===== src/rtl/fetch_arb.sv =====
`default_nettype none
// ============================================================================
// Module   : fetch_arb
// Purpose  : Shares one line fetch/writeback engine between n_req cache-side
//            requesters. One requester owns the engine from selection until
//            the engine's fetch_done; gnt/done pulses are routed back to the
//            owner only.
// Revision : 1.0 - initial release
// ----------------------------------------------------------------------------
// Ports
//   clk, rst_n          clock, asynchronous active-low reset
//   req_fetch_req_i     per-requester request, held until its gnt
//   req_fetch_cmd_i     packed 2-bit commands, slice i = [2i+1:2i]
//   req_fetch_tag_i     packed TW-bit line tags
//   req_fetch_addr_i    packed addr_width-bit line addresses
//   req_fetch_gnt_o     one-hot grant pulse to the owner
//   req_fetch_done_o    one-hot completion pulse to the owner
//   fetch_req_o         command valid towards the engine
//   fetch_cmd_o/tag_o/addr_o  latched command fields of the owner
//   fetch_gnt_i         engine accepts the command
//   fetch_done_i        engine finished the command (1-cycle pulse)
//   arb_busy_o          engine is owned (ISSUE or BUSY)
//   arb_owner_o         current / last owner ID
// Configuration
//   FETCH_ARB_FIXED_PRI_EN  defined: fixed priority, lowest index wins and
//                           the round-robin pointer does not exist.
//                           undefined (default): round-robin arbitration.
// ============================================================================
module fetch_arb #(
    parameter  int addr_width = 32,
    parameter  int list_depth = 4,
    parameter  int n_req      = 2,
    localparam int TW         = $clog2(list_depth),
    localparam int IW         = $clog2(n_req)
) (
    input  logic                       clk,
    input  logic                       rst_n,
    input  logic [n_req-1:0]           req_fetch_req_i,
    input  logic [2*n_req-1:0]         req_fetch_cmd_i,
    input  logic [TW*n_req-1:0]        req_fetch_tag_i,
    input  logic [addr_width*n_req-1:0] req_fetch_addr_i,
    output logic [n_req-1:0]           req_fetch_gnt_o,
    output logic [n_req-1:0]           req_fetch_done_o,
    output logic                       fetch_req_o,
    output logic [1:0]                 fetch_cmd_o,
    output logic [TW-1:0]              fetch_tag_o,
    output logic [addr_width-1:0]      fetch_addr_o,
    input  logic                       fetch_gnt_i,
    input  logic                       fetch_done_i,
    output logic                       arb_busy_o,
    output logic [IW-1:0]              arb_owner_o
);

    typedef enum logic [1:0] {
        S_IDLE  = 2'd0,
        S_ISSUE = 2'd1,
        S_BUSY  = 2'd2
    } state_t;

    state_t                state_q, state_d;
    logic [IW-1:0]         owner_q, owner_d;
    logic [1:0]            cmd_q, cmd_d;
    logic [TW-1:0]         tag_q, tag_d;
    logic [addr_width-1:0] addr_q, addr_d;
    logic [IW-1:0]         win;
    logic [n_req-1:0]      owner_oh;

`ifdef FETCH_ARB_FIXED_PRI_EN
    // Lowest set index wins.
    always_comb begin
        win = '0;
        for (int i = n_req - 1; i >= 0; i--) begin
            if (req_fetch_req_i[i]) win = IW'(i);
        end
    end
`else
    logic [IW-1:0] rr_ptr_q, rr_ptr_d;
    logic [IW-1:0] win_lo, win_hi;
    logic          found_hi;
    logic          complete;

    // Round robin: lowest set index at or above rr_ptr, otherwise wrap to
    // the lowest set index overall. Scanning downwards leaves the lowest hit.
    always_comb begin
        win_lo   = '0;
        win_hi   = '0;
        found_hi = 1'b0;
        for (int i = n_req - 1; i >= 0; i--) begin
            if (req_fetch_req_i[i]) begin
                win_lo = IW'(i);
                if (IW'(i) >= rr_ptr_q) begin
                    win_hi   = IW'(i);
                    found_hi = 1'b1;
                end
            end
        end
        win = found_hi ? win_hi : win_lo;
    end

    // Pointer only advances when a command completes, not on reset abort.
    assign complete = fetch_done_i &&
                      (((state_q == S_ISSUE) && fetch_gnt_i) || (state_q == S_BUSY));

    always_comb begin
        rr_ptr_d = rr_ptr_q;
        if (complete) begin
            rr_ptr_d = (owner_q == IW'(n_req - 1)) ? '0 : owner_q + 1'b1;
        end
    end

    always_ff @(posedge clk or negedge rst_n) begin
        if (!rst_n) rr_ptr_q <= '0;
        else        rr_ptr_q <= rr_ptr_d;
    end
`endif

    always_comb begin
        for (int i = 0; i < n_req; i++) owner_oh[i] = (owner_q == IW'(i));
    end

    always_comb begin
        state_d          = state_q;
        owner_d          = owner_q;
        cmd_d            = cmd_q;
        tag_d            = tag_q;
        addr_d           = addr_q;
        fetch_req_o      = 1'b0;
        req_fetch_gnt_o  = '0;
        req_fetch_done_o = '0;
        case (state_q)
            S_IDLE: begin
                // fetch_done here belongs to nobody and is dropped.
                if (|req_fetch_req_i) begin
                    owner_d = win;
                    for (int i = 0; i < n_req; i++) begin
                        if (win == IW'(i)) begin
                            cmd_d  = req_fetch_cmd_i[2*i +: 2];
                            tag_d  = req_fetch_tag_i[TW*i +: TW];
                            addr_d = req_fetch_addr_i[addr_width*i +: addr_width];
                        end
                    end
                    state_d = S_ISSUE;
                end
            end
            S_ISSUE: begin
                fetch_req_o = 1'b1;
                if (fetch_gnt_i) begin
                    req_fetch_gnt_o = owner_oh;
                    if (fetch_done_i) begin
                        req_fetch_done_o = owner_oh;
                        state_d          = S_IDLE;
                    end else begin
                        state_d = S_BUSY;
                    end
                end
            end
            S_BUSY: begin
                if (fetch_done_i) begin
                    req_fetch_done_o = owner_oh;
                    state_d          = S_IDLE;
                end
            end
            default: state_d = S_IDLE;
        endcase
    end

    always_ff @(posedge clk or negedge rst_n) begin
        if (!rst_n) begin
            state_q <= S_IDLE;
            owner_q <= '0;
            cmd_q   <= '0;
            tag_q   <= '0;
            addr_q  <= '0;
        end else begin
            state_q <= state_d;
            owner_q <= owner_d;
            cmd_q   <= cmd_d;
            tag_q   <= tag_d;
            addr_q  <= addr_d;
        end
    end

    assign fetch_cmd_o  = cmd_q;
    assign fetch_tag_o  = tag_q;
    assign fetch_addr_o = addr_q;
    assign arb_busy_o   = (state_q != S_IDLE);
    assign arb_owner_o  = owner_q;

endmodule
`default_nettype wire


===== config.mk =====
export PLATFORM = asap7
export DESIGN_NAME = fetch_arb
export DESIGN_NICKNAME = d
export VERILOG_FILES = /design/src/rtl/fetch_arb.sv
export SDC_FILE = /design/constraint.sdc
export NUM_CORES = 1
export LEC_CHECK = 0
export ABC_AREA = 1
export BUFFER_PORTS_ARGS = -buffer_cell BUFx2_ASAP7_75t_R
export CORE_MARGIN = 0.5
export CORE_UTILIZATION = 50
export CORNER = BC
export CTS_BUF_LIST = BUFx4_ASAP7_75t_R BUFx8_ASAP7_75t_R BUFx16f_ASAP7_75t_R
export DETAILED_ROUTE_END_ITERATION = 12
export PLACE_DENSITY = 0.93
export SETUP_SLACK_MARGIN = 20.0
export SYNTH_ARGS = -nofsm -noshare
export SYNTH_HDL_FRONTEND = slang
export SYNTH_SLANG_ARGS = --single-unit

===== constraint.sdc =====
# times in ps, capacitances in fF
create_clock -name clk -period 470 [get_ports clk]
set_clock_uncertainty 5 [all_clocks]
set_input_delay 23.5 -clock clk [delete_from_list [all_inputs] [get_ports clk]]
set_output_delay 23.5 -clock clk [all_outputs]
set_load 3 [all_outputs]

Word level (Yosys, flattened, before mapping):

Cells that the tools add are included.

* register bits after elaboration: 40
* output and inout port bits: 43
* word-level logic and storage cells: 44

* order comparisons: 1
* add/sub/neg operators: 1
* muxes and demuxes: 22
* bitwise gates (word level): 1
* reduce and logical (&&, ||, !) cells: 8
* equality and inequality tests: 5

Operator list (number)
* $mux W32: 1
* $mux W2: 10
* $mux W1: 9
* $ne A2 B2 Y1 const B: 3
* $pmux W2 S3: 1
* $pmux W2 S2: 1
* $reduce_and A3 Y1: 1
* $eq A2 B1 Y1 const B: 1
* $eq A2 B2 Y1 const B: 1
* $logic_and A1 B1 Y1: 2
* $logic_not A2 Y1: 1
* $reduce_and A2 Y1: 1
* $reduce_bool A2 Y1: 1
* $reduce_or A2 Y1: 1
* $add A1 B1 Y1 const B: 1
* $ge A1 B1 Y1 const A: 1
* $logic_or A1 B1 Y1: 1
* $not A1 Y1: 1

Logic depth before layout (Yosys ltp):

Gate-level depths: netlist of run 1.

* word-level depth: 5
* depth in mapped cells: 6
* depth with buffers taken out: 5

Worst setup path before layout of run 1:

Ideal clock, no wire load.

* kind: register to register
* start: register state_q[0]
* end: register addr_q[13] (netlist: fetch_addr_o[13])
* buffers on the path: 2
* clock period less this slack: 162.3 ps
* setup time: 15.1 ps
* path slack: 307.7 ps
* arrival time: 142.2 ps
* stages on the path, launching flop included: 6
* cell sequence: DFFASRHQNx1 > NAND2x1 > BUFx3 > BUFx3 > OAI21x1 > OAI21x1

* longest elaborated chain between the ends: 2

Ends and longest elaborated chain
* start, declared: line 60 `state_t state_q, state_d;`
* start signal, assigned: line 175 `state_q <= state_d;`
* $logic_not A2 Y1: line 130 `case (state_q)`
* $reduce_and A2 Y1 (no line)
* end signal, assigned: line 179 `addr_q <= addr_d;`
* end, declared: line 64 `logic [addr_width-1:0] addr_q, addr_d;`

No other way between the ends.
A chain may end at the register's enable or synchronous reset.

Final worst setup path of run 1:

* start: register rr_ptr_q
* end: register addr_q[18] (netlist: fetch_addr_o[18])

* longest elaborated chain between the ends: 5
* elaborated cells on any way between the ends: 7
* classes of those cells: order compare (1); mux (6)

Ends and longest elaborated chain
* start, declared: line 77 `logic [IW-1:0] rr_ptr_q, rr_ptr_d;`
* start signal, assigned: line 113 `else rr_ptr_q <= rr_ptr_d;`
* $ge A1 B1 Y1 (*): line 91 `if (IW'(i) >= rr_ptr_q) begin`
* $mux W1: line 91
* $mux W1: line 89 `if (req_fetch_req_i[i]) begin`
* $mux W1 (*): line 97 `win = found_hi ? win_hi : win_lo;`
* $mux W32 (*): line 136 `if (win == IW'(i)) begin`

Every way passes the cells marked *; elsewhere a longest branch is shown, timed or not.

==> results.json, run 1 <==
{
  "fin_tns_setup_ps": 0,
  "status": "complete, but fails checks",
  "clock_latency_ps": 41,
  "grt_pass1_wl_mm": 1.430,
  "placed_cell_area_um2": 47.65,
  "violations": "negative hold slack",
  "max-cap-violations": 0,
  "ctsRootBufferMaster": "BUFx4",
  "crit_path_end_kind": "register",
  "path_buf_inv": 3,
  "multi_input_area_um2": 17.89,
  "drive_above_1_share_pct": 42.71,
  "fmax_mhz": 3589,
  "arrival_ps": 303,
  "fin_crit_ps": 278.6,
  "synth_cell_types": 15,
  "path_max_fanout": 38,
  "fillers": 346,
  "gp_congestion": 0.5717,
  "ir_worst_vdd_v": 0.003236,
  "design_area_um2": 53.79,
  "r2r_setup_slack_ps": 191,
  "rsz0062_at_grt": "no",
  "synth.cell_area_um2": 36.55,
  "num_antenna_cells": 0,
  "io-pin-count": 121,
  "via_per_inst": 5.883,
  "slew_headroom_pct": 43.89,
  "crit_start": "rr_ptr_q",
  "vias": 3271,
  "finalMaxSlewViolations": 0,
  "crit_chain": "AOI21x1, BUFx3, INVx2, NOR2x1, OAI21x1, BUFx2",
  "portBuffers": 120,
  "initial_core_util_pct": 51.51,
  "cts_tree": "done",
  "crit_type": "register to register",
  "cts_setup_buffers": 0,
  "drt_iter0_markers": 26,
  "drc": 0,
  "wl_per_cell_um": 1.563,
  "cp_num_cells": 6,
  "clkTransAtPathRegs_ps": 17,
  "yosys_warnings": 1,
  "synth.avg_cell_area_um2": 0.1369,
  "hold_ws_ps": -6.169,
  "tightest_slew_ps": 179.6,
  "yosysSeqAreaShare_pct": 41.48,
  "die_h_um": 9.550,
  "core-area_um2": 70.96,
  "routed_wl_um": 869,
  "die-width_um": 9.550,
  "cts_buffer_depth": 2,
  "ys_seq_elements": 40,
  "cts_sinks": 40,
  "min-delay-path-class": "primary input to asynchronous set/reset pin",
  "crit_required_ps": 494,
  "grt_max_degree": 41,
  "timing.final.crit_share_pct": 59.28,
  "final_hold_viol_count": 5,
  "final_nets": 572,
  "synthToLayoutAreaGrowth_pct": 47.15,
  "finalSetupViolCount": 0,
  "dp_hpwl_um": 573.2,
  "syn_inst": 267,
  "crit_path_end": "fetch_addr_o[18]",
  "p_per_area_mw_per_mm2": 16980,
  "crit_family": "buffers and inverters",
  "first_global_vias": 3464,
  "p_leak_nw": 23.24,
  "rr_endpoint": "fetch_addr_o[18]",
  "numCtsBuffers": 5,
  "ant_nets": 0,
  "die_area_um2": 91.20,
  "reg2reg_depth": 6,
  "crit_slowest_cell": "INVx2",
  "htreeDepth": 2,
  "grt_overflow_total": 0,
  "critPathMaxStageDelay_ps": 83,
  "rows": 31,
  "critPathLaunchType": "register",
  "regArea_um2": 15.16,
  "cts_resized": 0,
  "first_pass_iters": 4,
  "critical_path.reg2reg.startpoint": "rr_ptr_q",
  "grt_use_total_pct": 12.38
}
-- how the worst min path moves through the flow --
stage,start,depth (start not counted),end
3_5_place_dp,fetch_done_i,2,state_q[1]
3_3_place_gp,fetch_done_i,2,state_q[1]
2_1_floorplan,rst_n,0,arb_owner_o
6_report,rst_n,1,fetch_addr_o[8]
4_1_cts,rst_n,1,fetch_addr_o[8]
5_1_grt,rst_n,1,fetch_addr_o[8]
-- worst register-to-register path: stages (launching register included) --
cell         delay [ps]
DFFASRHQNx1          49
AOI21x1              11
BUFx3                35
INVx2                85
NOR2x1               51
OAI21x1              15
BUFx2                16
-- repair_timing --
action | 4_1_cts | 5_1_grt
hold endpoints to repair | 39 | 0
hold buffers | 75 | 0
setup endpoints to repair | 0 | 0
-- synth_stat cells, drive strengths merged --
master / number / area share, %
INV: 44 / 5.3
OAI21: 109 / 35
BUF: 18 / 4.3
AO21: 2 / 0.48
NOR2: 44 / 11
NAND2: 3 / 0.72
AOI21: 4 / 1.3
AND2: 1 / 0.24
NAND3: 1 / 0.44
DFFASRHQN: 40 / 41
TIEHI: 1 / 0.12
-- per-stage QoR --
stage	worst slack (ps)	hold slack [ps]	cells	power (mW)	util, %
after floorplan	307.7	1.597	306	0.6396	-
after global placement	214.6	27.33	474	0.7455	67.15
after detailed placement	209.3	27.81	474	0.7550	67.15
after CTS	193.7	1.724	556	0.9092	75.80
after global routing	181.7	0.1546	556	0.9443	75.80
final	191.4	-6.169	556	0.9134	75.80
-- cell usage in the layout (no fill, tap or decap) --
cell	instances
BUFx2	195
OAI21x1	109
AOI21x1	4
NAND2x2	1
INVx2	2
AO21x1	2
BUFx4	6
NAND3x1	1
NOR2x2	2
NAND2x1	2
INVx1	43
NOR2x1	42
BUFx3	4
TIEHIx1	40
DFFASRHQNx1	40
AND2x2	1
-- cell type report --
cell class / count / share of cell area [%]
timing repair buffer: 199 / 27.08
multi-input combinational: 164 / 33.26
clock buffer: 6 / 1.139
tap: 62 / 3.361
sequential: 40 / 28.19
inverter: 44 / 3.605
clock inverter: 1 / 0.1084
tie: 40 / 3.253
-- report_power, final --
part / internal (mW) / leakage [nW] / switching, mW
sequential: 0.224 / 4.63 / 0.0263
clock: 0.0313 / 0.489 / 0.0408
combinational: 0.240 / 18.1 / 0.351
total: 0.495 / 23.2 / 0.418
-- routing by layer --
layer	routed length [um]	share of wire, %	global-route usage (%)
M7	0	0	0
M3	464	53	27.94
M6	0	0	0
M5	49	5.6	4.550
M4	96	11	3.404
M2	258	30	23.97
-- state kept, by name, indices dropped and copies added (netlist names) --
register      cells
arb_owner_o       1
fetch_addr_o     32
fetch_cmd_o       2
fetch_tag_o       2
rr_ptr_q          1
state_q           2
-- cells by family after synthesis --
group,count (synthesis),share of synthesized area (%)
AO/OA/AOI/OAI,115,36.54
other,1,0.1197
buffers and inverters,62,9.613
flip-flops,40,41.48
AND/OR/NAND/NOR,49,12.25
Power figures use the tool's default switching activity.
==> inputs of run 2 (changes only) <==
Clock period 470 ps to 279 ps, I/O delays scaled along.
==> results.json, run 2 (synthesis results as in run 1) <==
{
  "clkTransAtPathRegs_ps": 18,
  "cts_buffer_depth": 2,
  "crit_start": "state_q[0]",
  "max-cap-violations": 0,
  "wl_m4_um": 115,
  "final_common_cell": "BUFx2",
  "wl_m3_um": 563,
  "timing.final.crit_share_pct": 86.57,
  "tightest_slew_ps": 154.0,
  "fmax_mhz": 4140,
  "p_per_area_mw_per_mm2": 26680,
  "crit_type": "register to primary output",
  "drive_above_1_share_pct": 50.44,
  "numCtsBuffers": 5,
  "cts_tree": "done",
  "rows": 31,
  "reg2reg_depth": 5,
  "grt_use_total_pct": 13.28,
  "critPathLaunchType": "register",
  "rr_endpoint": "fetch_addr_o[3]",
  "arrival_ps": 223,
  "first_global_vias": 3628,
  "gp_congestion": 0.5714,
  "wl_per_cell_um": 1.667,
  "mostFrequentLayoutCells": "BUFx2 (269), OAI21x1 (109), INVx1 (43)",
  "crit_path_end_kind": "primary output",
  "cts_resized": 0,
  "preCtsSetupSlack_ps": 92.51,
  "r2r_setup_slack_ps": 66,
  "fin_tns_setup_ps": 0,
  "routed_wl_mm": 1.055,
  "first_pass_iters": 4,
  "num_antenna_cells": 0,
  "core-area_um2": 70.96,
  "initial_core_util_pct": 51.51,
  "final_nets": 648,
  "hold_ws_ps": -8.485,
  "htreeDepth": 2,
  "largest_reg_flops": 32,
  "fin_crit_ps": 241.5,
  "via_per_inst": 5.964,
  "io-pin-count": 121,
  "grt_pass1_wl_mm": 1.532,
  "final_hold_viol_count": 4,
  "ant_nets": 0,
  "finalMaxSlewViolations": 0,
  "rsz0062_at_grt": "no",
  "finalSetupViolCount": 0,
  "status": "complete, but fails checks",
  "path_max_fanout": 37,
  "crit_required_ps": 260,
  "min-delay-path-class": "primary input to asynchronous set/reset pin",
  "drt_iter0_markers": 42,
  "cts_sinks": 40,
  "clock_latency_ps": 42,
  "portBuffers": 120,
  "dp_hpwl_um": 566.6,
  "p_leak_nw": 26.80,
  "grt_max_degree": 41,
  "die-width_um": 9.550,
  "die_h_um": 9.550,
  "grt_overflow_total": 0,
  "vias": 3775,
  "die_area_um2": 91.20,
  "ir_worst_vdd_v": 0.007151,
  "slew_headroom_pct": 51.89,
  "drc": 0,
  "violations": "negative hold slack",
  "fin_ws_ps": 37.48,
  "critical_path.reg2reg.startpoint": "state_q[0]",
  "ctsRootBufferMaster": "BUFx4",
  "synthToLayoutAreaGrowth_pct": 62.90,
  "drt-m2-wl_um": 320
}
## run 2: final cells by class
class                           instances  area, um2
Timing Repair Buffer                  275      20.19
Inverter                               44      1.939
Multi-Input combinational cell        164      17.89
Tap cell                               62      1.808
Clock inverter                          2     0.1166
Fill cell                             278      11.42
Clock buffer                            6     0.6853
Sequential cell                        40      15.16
Tie cell                               40      1.750
## run 2: through the flow
stage          instances  power, mW  util, %  cell area [um2]  hold WS (ps)
2_1_floorplan        306      1.077        -            38.26        -7.954
3_3_place_gp         476      1.257    67.47            47.88         17.75
3_5_place_dp         476      1.271    67.47            47.88         18.24
4_1_cts              586      1.541    79.08            56.12        -19.90
5_1_grt              633      1.638    83.91            59.54        -3.133
6_report             633      1.589    83.91            59.54        -8.485
## run 2: worst max path at each step
stage / end / slack, ps
3_3_place_gp: arb_busy_o / 94
5_1_grt: arb_busy_o / 38
4_1_cts: arb_busy_o / 45
3_5_place_dp: arb_busy_o / 93
2_1_floorplan: fetch_addr_o[13] / 117
6_report: arb_busy_o / 37
## run 2: critical path, stage by stage (launching register included)
cell	delay, ps
DFFASRHQNx1	58
NAND2x2	20
BUFx3	50
BUFx2	33
## run 2: repair_timing
| item | CTS | global route |
|---|---|---|
| setup buffers | 0 | 0 |
| hold buffers | 102 | 47 |
| hold endpoints to repair | 79 | 65 |
## run 2: routing by layer
layer  GRT usage, %  vias to the layer above  share of wire (%)
M7                0                        -                  0
M6                0                        0                  0
M5            3.688                        0                5.2
M4            4.002                       78                 11
M3            29.92                      310                 53
M2            26.54                     1968                 30
M1                -                     1419                  -
## run 2: where the power goes
part | total (mW) | internal (mW) | leakage (nW) | switching (mW)
logic | 1.03 | 0.422 | 21.6 | 0.610
clock network | 0.133 | 0.0614 | 0.598 | 0.0719
registers | 0.424 | 0.377 | 4.63 | 0.0469
total | 1.59 | 0.860 | 26.8 | 0.728
==> inputs of run 3 (changes only) <==
Settings changed: ABC_AREA 1 to not set, CORE_UTILIZATION 50 to 48, PLACE_DENSITY 0.93 to 0.82.
==> results.json, run 3 <==
{
  "synth.top_cells.by_count": "INVx1 (41), DFFASRHQNx1 (40), AND2x2 (39), OA21x2 (37), AO221x1 (36)",
  "crit_chain": "AND2x2, AND2x2, OA211x2, BUFx2",
  "num_antenna_cells": 0,
  "die_h_um": 9.250,
  "htreeDepth": 2,
  "wl_m4_um": 95,
  "cts_sinks": 40,
  "ir_worst_vdd_v": 0.006428,
  "p_leak_nw": 22.79,
  "final_cells": 482,
  "first_global_vias": 2960,
  "design_area_um2": 47.50,
  "synth.largest_area_cell": "DFFASRHQNx1",
  "dr.max_layer_used": "M5",
  "cts_tree": "done",
  "cts_setup_buffers": 0,
  "critPathLaunchType": "register",
  "path_max_fanout": 5,
  "slew_headroom_pct": 58.67,
  "drt_iter0_markers": 93,
  "placed_cell_area_um2": 43.62,
  "die_area_um2": 85.56,
  "drive_above_1_share_pct": 59.72,
  "dp_hpwl_um": 510.6,
  "clock_latency_ps": 41,
  "clkTransAtPathRegs_ps": 17,
  "p_per_area_mw_per_mm2": 26850,
  "ant_nets": 0,
  "hold_ws_ps": -2.092,
  "fillers": 359,
  "final_nets": 499,
  "numCtsBuffers": 5,
  "synth_top_area_share_pct": 46.41,
  "crit_type": "register to primary output",
  "synth.avg_cell_area_um2": 0.1427,
  "finalSetupViolCount": 0,
  "crit_required_ps": 260,
  "wl_m3_um": 348,
  "total_power_mw": 1.276,
  "finalMaxSlewViolations": 0,
  "critPathMaxStageDelay_ps": 56,
  "grt_overflow_total": 0,
  "mostFrequentLayoutCells": "BUFx2 (161), INVx1 (41), DFFASRHQNx1 (40), TIEHIx1 (40), AND2x2 (39)",
  "min-delay-path-class": "primary input to asynchronous set/reset pin",
  "final_common_cell": "BUFx2",
  "cp_common_cell": "AND2x2",
  "rows": 30,
  "synthArstFlopShare_pct": 100.0,
  "drt-m2-wl_um": 248,
  "wl_per_cell_um": 1.546,
  "ys_seq_elements": 40,
  "largest_reg_flops": 32,
  "synth.cell_area_um2": 32.67,
  "yosys_warnings": 1,
  "rsz0062_at_grt": "no",
  "path_buf_inv": 1,
  "crit_slowest_cell": "DFFASRHQNx1",
  "crit_family": "flip-flops",
  "fin_tns_setup_ps": 0,
  "grt_max_degree": 41,
  "final_hold_viol_count": 4,
  "core-area_um2": 66.48,
  "initial_core_util_pct": 49.14,
  "grt_use_total_pct": 10.82,
  "fin_util_pct": 71.45,
  "vias": 2934,
  "via_per_inst": 6.087,
  "crit_path_end_kind": "primary output",
  "synthTopCellsByArea": "DFFASRHQNx1 (46%), AO221x1 (16%), OA21x2 (12%)",
  "yosysSeqAreaShare_pct": 46.41,
  "preCtsSetupSlack_ps": 92.51,
  "portBuffers": 120,
  "violations": "negative hold slack",
  "first_pass_iters": 4,
  "dp.cells": 433,
  "status": "complete, but fails checks",
  "synth_ff_type": "DFFASRHQNx1",
  "arrival_ps": 182,
  "drc": 0,
  "gp_congestion": 0.5488,
  "fmax_mhz": 4971,
  "die-width_um": 9.250,
  "timing.final.crit_share_pct": 72.10,
  "synth.most_common_cell": "INVx1",
  "tightest_slew_ps": 132.3,
  "ctsRootBufferMaster": "BUFx4",
  "fin_crit_ps": 201.2,
  "fin_ws_ps": 77.85,
  "synthToLayoutAreaGrowth_pct": 45.38,
  "routed_wl_um": 745,
  "io-pin-count": 121,
  "syn_inst": 229,
  "cts_buffer_depth": 2,
  "max-cap-violations": 0,
  "synth_cell_types": 19,
  "grt_pass1_wl_mm": 1.222
}
[run 3: changes by cell type in the layout (fill, tap and decap cells not counted), moves of 3 or more]
cell,before,now
AND2x2,1,39
AND3x1,0,3
AO221x1,0,36
BUFx2,269,161
INVx2,3,0
NOR2x1,42,2
OA21x2,0,37
OAI21x1,109,1
[run 3: path summary, 6_finish.rpt]
kind | from | end | slack, ps | depth (start not counted)
hold / removal | rst_n | fetch_addr_o[23] | -2 | 2
hold reg to reg | rr_ptr_q | rr_ptr_q | 38 | 1
setup reg to reg | state_q[1] | fetch_addr_o[8] | 86 | 5
min in group clk | fetch_done_i | rr_ptr_q | 2 | 4
setup / recovery | state_q[1] | req_fetch_done_o[1] | 78 | 4
max in group asynchronous | rst_n | fetch_addr_o[3] | 242 | 2
[run 3: power by group]
| part | leakage, nW | total, mW | internal (mW) | switching (mW) |
|---|---|---|---|---|
| clock network | 0.685 | 0.143 | 0.0759 | 0.0671 |
| logic | 17.3 | 0.706 | 0.340 | 0.366 |
| registers | 4.85 | 0.427 | 0.389 | 0.0375 |
| total | 22.8 | 1.28 | 0.805 | 0.470 |
[run 3: layout make-up]
class | instances | area, um2 | share of cell area (%)
Clock buffer | 8 | 0.8894 | 1.872
Inverter | 42 | 1.866 | 3.929
Multi-Input combinational cell | 127 | 13.94 | 29.34
Sequential cell | 40 | 15.16 | 31.92
Tap cell | 60 | 1.750 | 3.683
Tie cell | 40 | 1.750 | 3.683
Timing Repair Buffer | 165 | 12.15 | 25.57
[run 3: layer usage]
layer  up-vias  global-route usage, %
M2        1471                  22.38
M3         265                  21.91
M7           -                      0
M4          73                  4.498
M5           0                  4.389
M1        1125                      -
M6           0                      0
[run 3: worst register-to-register path, stage by stage (launching register included)]
cell and delay [ps]:
DFFASRHQNx1 56, AND2x4 24, OAI21x1 9, BUFx3 38, AO221x1 32, OA21x2 16
[run 3: repair_timing]
action / in CTS / in global routing
gates resized for setup: 0 / 0
hold endpoints to repair: 79 / 0
hold buffers: 41 / 0
[run 3: cells by family after synthesis]
kind of cell,after synthesis,share of synthesized area (%)
and+or+nand+nor,48,13.07
AOI/OAI and AO/OA,79,29.59
buffers and inverters,61,10.80
DFF,40,46.41
other,1,0.1339
